[src/rtl/alu_issue_ctrl.sv]
// Issue controller for one ALU: accepts a tagged request, pulses the instruction
// for one cycle, waits out the ALU latency and hands back the captured result.
module alu_issue_ctrl #(
    parameter int DATA_W  = 65,
    parameter int INSTR_W = 33,
    parameter int TAG_W   = 4,
    parameter int ALU_LAT = 1,
    parameter int NOP_OP  = 128,
    parameter int CNT_W   = 16
) (
    input  logic               c,
    input  logic               rst_n,
    input  logic               cmd_valid,
    output logic               cmd_ready,
    input  logic [INSTR_W-1:0] cmd_op,
    input  logic [DATA_W-1:0]  cmd_a,
    input  logic [DATA_W-1:0]  cmd_b,
    input  logic [TAG_W-1:0]   cmd_tag,
    output logic [DATA_W-1:0]  alu_a,
    output logic [DATA_W-1:0]  alu_b,
    output logic [INSTR_W-1:0] alu_instr,
    input  logic [DATA_W-1:0]  alu_out,
    output logic               rsp_valid,
    input  logic               rsp_ready,
    output logic [DATA_W-1:0]  rsp_data,
    output logic [TAG_W-1:0]   rsp_tag,
    output logic [CNT_W-1:0]   done_cnt,
    output logic               busy
);

    // A latency below one would leave WAIT with nothing to count, so clamp it.
    localparam int LAT_EFF = (ALU_LAT < 1) ? 1 : ALU_LAT;
    localparam int WCNT_W  = (LAT_EFF < 2) ? 1 : $clog2(LAT_EFF + 1);

    localparam logic [INSTR_W-1:0] NOP_INSTR = INSTR_W'(NOP_OP);
    localparam logic [WCNT_W-1:0]  LAT_INIT  = WCNT_W'(LAT_EFF);
    localparam logic [WCNT_W-1:0]  WCNT_ONE  = WCNT_W'(1);
    localparam logic [CNT_W-1:0]   CNT_ONE   = CNT_W'(1);

    typedef enum logic [1:0] {
        IDLE  = 2'd0,
        ISSUE = 2'd1,
        WAIT  = 2'd2,
        RESP  = 2'd3
    } state_t;

    state_t               state_reg;
    logic [WCNT_W-1:0]    wait_cnt_reg;
    logic [TAG_W-1:0]     tag_reg;
    logic [DATA_W-1:0]    alu_a_reg;
    logic [DATA_W-1:0]    alu_b_reg;
    logic [INSTR_W-1:0]   alu_instr_reg;
    logic                 rsp_valid_reg;
    logic [DATA_W-1:0]    rsp_data_reg;
    logic [TAG_W-1:0]     rsp_tag_reg;
    logic [CNT_W-1:0]     done_cnt_reg;

    always_ff @(posedge c) begin
        if (!rst_n) begin
            state_reg     <= IDLE;
            wait_cnt_reg  <= '0;
            tag_reg       <= '0;
            alu_a_reg     <= '0;
            alu_b_reg     <= '0;
            alu_instr_reg <= NOP_INSTR;
            rsp_valid_reg <= 1'b0;
            rsp_data_reg  <= '0;
            rsp_tag_reg   <= '0;
            done_cnt_reg  <= '0;
        end else begin
            case (state_reg)
                IDLE: begin
                    if (cmd_valid) begin
                        alu_a_reg     <= cmd_a;
                        alu_b_reg     <= cmd_b;
                        alu_instr_reg <= cmd_op;
                        tag_reg       <= cmd_tag;
                        state_reg     <= ISSUE;
                    end
                end
                ISSUE: begin
                    // The ALU samples the op on this edge; from here on it must see NOP
                    // so its output register holds still until we capture it.
                    alu_instr_reg <= NOP_INSTR;
                    wait_cnt_reg  <= LAT_INIT;
                    state_reg     <= WAIT;
                end
                WAIT: begin
                    wait_cnt_reg <= wait_cnt_reg - WCNT_ONE;
                    if (wait_cnt_reg == WCNT_ONE) begin
                        rsp_data_reg  <= alu_out;
                        rsp_tag_reg   <= tag_reg;
                        rsp_valid_reg <= 1'b1;
                        state_reg     <= RESP;
                    end
                end
                RESP: begin
                    if (rsp_ready) begin
                        rsp_valid_reg <= 1'b0;
                        done_cnt_reg  <= done_cnt_reg + CNT_ONE;
                        state_reg     <= IDLE;
                    end
                end
                default: begin
                    state_reg <= IDLE;
                end
            endcase
        end
    end

    assign cmd_ready = (state_reg == IDLE);
    assign busy      = (state_reg != IDLE);
    assign alu_a     = alu_a_reg;
    assign alu_b     = alu_b_reg;
    assign alu_instr = alu_instr_reg;
    assign rsp_valid = rsp_valid_reg;
    assign rsp_data  = rsp_data_reg;
    assign rsp_tag   = rsp_tag_reg;
    assign done_cnt  = done_cnt_reg;

endmodule

[config.mk]
export PLATFORM = ihp-sg13g2
export DESIGN_NAME = alu_issue_ctrl
export DESIGN_NICKNAME = d
export VERILOG_FILES = /design/src/rtl/alu_issue_ctrl.sv
export SDC_FILE = /design/constraint.sdc
export NUM_CORES = 1
export LEC_CHECK = 0
export ABC_CLOCK_PERIOD_IN_PS = 1100
export BUFFER_PORTS_ARGS = -buffer_cell sg13g2_buf_4
export CORE_MARGIN = 22
export CORE_UTILIZATION = 46
export CTS_CLUSTER_DIAMETER = 200
export CTS_CLUSTER_SIZE = 5
export DETAILED_ROUTE_END_ITERATION = 10
export PLACE_DENSITY_LB_ADDON = 0.15
export SLEW_MARGIN = 25
export SYNTH_ARGS = -nofsm -noshare
export SYNTH_HDL_FRONTEND = slang
export SYNTH_SLANG_ARGS = --single-unit
[constraint.sdc]
create_clock -name c -period 1.1 [get_ports c]
set_clock_uncertainty 0.1 [all_clocks]
set_input_delay 0.165 -clock c [delete_from_list [all_inputs] [get_ports c]]
set_output_delay 0.165 -clock c [all_outputs]
set_load 0.03 [all_outputs]
==> results.py, run 1 <==
metrics = {
    "cts": {
        "cts-buffers-inserted": 61,
        "cts_tree": "done",
        "cts.sinks": 256,
        "clockBufferDepth": 3,
        "clk_pin_slew_ns": 0.03,
        "cts_root_buffer": "buf_8",
        "clock_latency_ns": 0.33,
        "htreeDepth": 3,
    },
    "timing": {
        "period_share_pct": 122,
        "rsz0062_at_grt": "yes",
        "min_period_ns": 1.35,
        "hold_slack_ns": 0.0282,
        "setup_viol": 243,
        "maxSlewViolCount": 0,
        "slew_headroom_pct": 90.2,
        "layout_setup_ws_ns": -0.246,
        "drv_fanout": 0,
        "finalHoldViolCount": 0,
        "worst_pin_slew_ns": 0.245,
        "setup_tns_ns": -20.81,
        "fmax_ghz": 0.743,
    },
    "placed_design": {
        "routabilityCongestion": 0.639,
        "dp_slack_ns": -0.112,
        "dp.cells": 1850,
        "dp_hpwl_mm": 47.1,
        "post_dp_cell_area_um2": 31000,
        "portBuffers": 486,
    },
    "detailed_routing": {
        "via_per_inst": 5.74,
        "avgRoutedWirePerCell_um": 37.8,
        "firstDrtPassIters": 5,
        "num_vias": 12600,
        "wl_metal4_mm": 5.46,
        "metal2_length_mm": 44.8,
        "drc": 0,
        "wl_metal3_mm": 32.2,
        "drt_wl_total_mm": 82.6,
        "drtAntennaViolNets": 0,
        "drt-initial-drc-count": 1031,
    },
    "setup_path": {
        "critPathRequiredTime_ns": 1.20,
        "endpoint_kind": "flop",
        "reg2reg_depth": 7,
        "cp_data_arrival_time_ns": 1.45,
        "crit_type": "flop to flop",
        "crit_fanout": 7,
        "startpoint_type": "flop",
    },
    "layout": {
        "fillers": 1111,
        "stdcell_count": 2188,
        "drive_gt1_share_pct": 48.1,
        "nets": 2409,
        "seq_area_um2": 12600,
        "diodes": 0,
        "syn_to_final_growth_pct": 88.0,
        "multi_input_area_um2": 7980,
        "final_core_util_pct": 88.2,
        "final_area_um2": 40100,
    },
    "logic_synthesis": {
        "synth_common_cells": "256 x dfrbpq_1, 162 x nand2_1, 111 x nand2_2",
        "synth_top_area_share_pct": 58.7,
        "yosysMostFrequentCell": "dfrbpq_1",
        "yosysUniqueCellTypes": 34,
        "ys_seq_elements": 256,
        "seq_area_frac_synth_pct": 58.7,
        "yosysWarnings": 1,
        "synth_area_leaders": "dfrbpq_1 59%, a21oi_2 6.9%, mux2_1 5.9%",
        "synthCells": 1028,
        "synth_area_um2": 21400,
        "synth_top_area_cell": "dfrbpq_1",
        "synth_ff_type": "dfrbpq_1",
        "avgSynthCellArea_um2": 20.8,
    },
    "global_routing": {
        "grt_pass1_wl_mm": 107,
        "antenna_found_initial": 0,
        "grt_max_degree": 9,
        "grt_use_total_pct": 14.2,
        "grt_pass1_vias": 12400,
        "grt_overflow_total": 0,
    },
    "status": {
        "violations": "negative setup slack",
        "outcome": "complete, but fails checks",
    },
    "die": {
        "initial_utilization_pct": 46.9,
        "fp.dieH_um": 259,
        "rows": 56,
        "num_io_pins": 487,
        "dieWidth_um": 259,
        "nWellTaps": 0,
        "die_area_um2": 67300,
        "coreArea_um2": 45500,
    },
    "worst_hold_path": {
        "holdPathStages": 3,
        "holdCritPathClass": "input pin to flop",
    },
    "power": {
        "finalPower_mw": 30.0,
        "combPwrFrac_pct": 16.0,
        "power.density_nw_per_um2": 748,
        "switchingPower_mw": 6.07,
        "intPower_mw": 24.0,
        "total_leakage_power_nw": 909,
        "seq_power_share_pct": 44.9,
        "swShare_pct": 20.2,
        "power_frac_clock_pct": 39.1,
        "irDropWorstVdd_mv": 15.6,
    },
    "flow_run": {
        "max_cap_violations": 0,
    },
}
-- critical path: stages (launching register included) --
cell      delay, ns
dfrbpq_1       0.18
buf_2          0.10
nand3b_1       0.18
buf_8          0.14
buf_16         0.09
buf_8          0.09
mux2_1         0.19
and2_1         0.14
-- per-layer routing --
| metal | up-vias | part of all wire, % | track usage [%] |
|---|---|---|---|
| Metal1 | 5678 | - | - |
| Metal2 | 6236 | 54 | 37.2 |
| Metal3 | 644 | 39 | 20.6 |
| Metal4 | 8 | 6.6 | 0.646 |
| Metal5 | - | 0.19 | 0 |
-- kinds of logic (layout without fill, tap and decap cells) --
family	after synthesis	after routing	share of synthesized area, %
compound gates	183	183	10.6
flops	256	256	58.7
other cells	1	256	0.0340
buf+inv	87	992	6.59
xor+xnor	11	11	0.748
simple gates	420	420	17.3
mux	70	70	5.95
-- repair_timing --
item | CTS | global route
setup buffers | 10 | 19
hold buffers | 231 | 0
endpoints found under the setup margin | 233 | 253
pin swaps | 25 | 45
endpoints found under the hold margin | 232 | 0
resized for setup | 106 | 173
-- cells in the final DEF, fill, tap and decap left out, types with 4 or more instances in the layout --
cell type,n
a21oi_1,9
a21oi_2,134
a22oi_1,32
and2_1,69
and2_2,4
buf_1,78
buf_16,101
buf_2,19
buf_4,497
buf_8,59
dfrbpq_1,246
dfrbpq_2,10
dlygate4sd3_1,231
inv_1,5
mux2_1,70
nand2_1,56
nand2_2,217
nand4_1,6
nor2_1,45
nor2_2,4
o21ai_1,7
tiehi,256
xnor2_1,4
xor2_1,7
-- final cells by class --
cell class,instances,share of cell area (%)
Timing Repair Buffer,908,37.0
Sequential cell,256,31.3
Multi-Input combinational cell,684,19.9
Clock buffer,77,7.11
Tie cell,256,4.63
Inverter,6,0.0994
Clock inverter,1,0.0136
-- power groups by stage --
stage	Clock, mW	Combinational (mW)	Sequential, mW
floorplan	0	1.30	13.9
global placement	0	3.13	13.5
detailed placement	0	3.17	13.5
CTS	11.5	4.02	13.4
global route	12.1	5.00	13.5
finish	11.8	4.80	13.5
-- final timing paths --
check,from,to,slack [ns]
hold reg to reg,alu_a[56],alu_a[56],0.19
setup reg to reg,state_reg[1],rsp_data[5],-0.25
setup / recovery,state_reg[1],rsp_data[5],-0.25
hold / removal,alu_out[37],rsp_data[37],0.03
Power figures use the tool's default switching activity.
==> inputs of run 2 (changes only) <==
--- a/config.mk
+++ b/config.mk
@@ -12,7 +12,7 @@
 export CTS_CLUSTER_DIAMETER = 200
 export CTS_CLUSTER_SIZE = 5
 export DETAILED_ROUTE_END_ITERATION = 10
-export PLACE_DENSITY_LB_ADDON = 0.15
+export PLACE_DENSITY_LB_ADDON = 0.1
 export SLEW_MARGIN = 25
 export SYNTH_ARGS = -nofsm -noshare
 export SYNTH_HDL_FRONTEND = slang
==> run 2 against run 1 <==
Net effect:
- largest power group unchanged
- highest routed layer unchanged
- largest cell class unchanged
- core utilization decreased by 0.076 points
- worst hold slack improved by 0.0078 ns
- global-route usage shrank 0.88 points
- clock-buffer cell count rose by 5
- setup slack lost 0.020 ns
- total power down 0.45%
- combinational power is 2% lower
- the run still ends with negative setup slack unresolved
==> results.py, run 2 (synthesis results as in run 1) <==
metrics = {
    "global_routing": {
        "grtUsagemetal3_pct": 19.9,
        "use_metal2_pct": 33.8,
        "grt_use_total_pct": 13.3,
        "grt_max_degree": 9,
        "busiest_layer": "Metal2",
        "antenna_found_initial": 0,
        "grt_pass1_wl_mm": 101,
        "grt_pass1_vias": 12400,
        "grt_overflow_total": 0,
        "use_metal4_pct": 1.05,
    },
    "placed_design": {
        "portBuffers": 486,
        "routabilityCongestion": 0.638,
        "post_dp_cell_area_um2": 31100,
        "dp_hpwl_mm": 46.8,
    },
    "die": {
        "initial_utilization_pct": 46.9,
        "rows": 56,
        "nWellTaps": 0,
        "num_io_pins": 487,
        "dieWidth_um": 259,
        "fp.dieH_um": 259,
        "die_area_um2": 67300,
        "coreArea_um2": 45500,
    },
    "setup_path": {
        "startpoint_type": "flop",
        "crit_type": "flop to flop",
        "path_cells": "buf_2 -> nand3b_1 -> buf_8 -> buf_1 -> buf_8 -> mux2_1 -> and2_1",
        "path_buf_inv": 4,
        "crit_fanout": 7,
        "critPathRequiredTime_ns": 1.20,
        "cp_data_arrival_time_ns": 1.46,
        "ff2ff_setup_slack_ns": -0.27,
        "cpPeakStageDelay_ns": 0.20,
        "cp_slowest_cell": "dfrbpq_1",
        "cp_top_family": "buffers and inverters",
        "cp_common_cell": "buf_8",
        "endpoint_kind": "flop",
        "reg2reg_depth": 7,
        "crit_cells": 7,
    },
    "layout": {
        "syn_to_final_growth_pct": 87.9,
        "drive_gt1_share_pct": 45.7,
        "final_area_um2": 40100,
        "diodes": 0,
        "final_cell_mix": "500 x buf_4, 256 x tiehi, 246 x dfrbpq_1",
        "mostFrequentLayoutCell": "buf_4",
        "nets": 2427,
    },
    "worst_hold_path": {
        "holdCritPathClass": "input pin to flop",
        "holdPathStages": 3,
    },
    "detailed_routing": {
        "drtAntennaViolNets": 0,
        "avgRoutedWirePerCell_um": 34.2,
        "via_per_inst": 5.45,
        "num_vias": 12000,
        "drt_wl_total_mm": 75.7,
        "drt-initial-drc-count": 812,
        "firstDrtPassIters": 5,
        "drc": 0,
    },
    "timing": {
        "layout_setup_ws_ns": -0.266,
        "period_share_pct": 124,
        "rsz0062_at_grt": "yes",
        "fmax_ghz": 0.732,
        "setup_viol": 251,
        "min_period_ns": 1.37,
        "drv_fanout": 0,
        "setup_tns_ns": -28.58,
        "slew_headroom_pct": 91.7,
        "worst_pin_slew_ns": 0.209,
        "finalHoldViolCount": 0,
        "maxSlewViolCount": 0,
    },
    "status": {
        "violations": "negative setup slack",
        "outcome": "complete, but fails checks",
    },
    "cts": {
        "clock_latency_ns": 0.33,
        "htreeDepth": 3,
        "cts_tree": "done",
        "clockBufferDepth": 3,
        "clk_pin_slew_ns": 0.02,
        "cts_root_buffer": "buf_8",
        "cts.sinks": 256,
        "cts-buffers-inserted": 61,
    },
    "flow_run": {
        "max_cap_violations": 0,
    },
    "power": {
        "irDropWorstVdd_mv": 13.4,
        "power.density_nw_per_um2": 746,
        "total_leakage_power_nw": 899,
    },
}
==> run 2: area by class of cell <==
class / instances / area [um^2]
clock buffers: 82 / 2890
clock inverters: 1 / 5.44
fillers: 1161 / 5410
inverters: 6 / 39.9
multi-input cells: 684 / 7780
flip-flops and latches: 256 / 12600
tie cells: 256 / 1860
repair buffers: 926 / 15000
==> run 2: tightest hold or removal path, stage by stage <==
cell    delay (ns)
buf_4         0.06
mux2_1        0.11
and2_1        0.09
==> run 2: layer usage <==
metal	wire [um]	part of all wire, %	up-vias
Metal1	-	-	5729
Metal3	30300	40	469
Metal2	41000	54	5832
Metal4	4230	5.6	11
Metal5	138	0.18	-
==> run 2: final timing paths <==
kind / start / endpoint
worst max-delay path: state_reg[1] / rsp_data[17]
worst min-delay path: alu_out[41] / rsp_data[41]
worst max register to register: state_reg[1] / rsp_data[17]
worst min register to register: alu_a[1] / alu_a[1]
==> run 2: per-stage QoR <==
step                      setup slack, ns  instances  hold slack [ns]  utilization, %  power, mW
after floorplan                    -0.122       1283            0.168               -       15.2
after global placement            -0.0765       1863            0.187            68.4       16.6
after detailed placement           -0.344       1864            0.190            68.4       16.7
after CTS                         -0.0903       2191          0.00200            84.7       29.0
after global routing               -0.303       2211          0.00201            88.1       30.5
final                              -0.266       2211           0.0361            88.1       29.9
==> run 2: what timing repair did <==
| item | 4_1_cts | 5_1_grt |
|---|---|---|
| setup buffers | 17 | 24 |
| hold buffers | 229 | 1 |
| gates resized for setup | 72 | 166 |
| pin swaps | 8 | 31 |
| endpoints found under the hold margin | 229 | 1 |
| endpoints found under the setup margin | 239 | 256 |
==> run 2: where the power goes <==
group	switching, mW	internal [mW]
combinational	2.10	2.62
sequential	0.215	13.2
clock	3.57	8.16
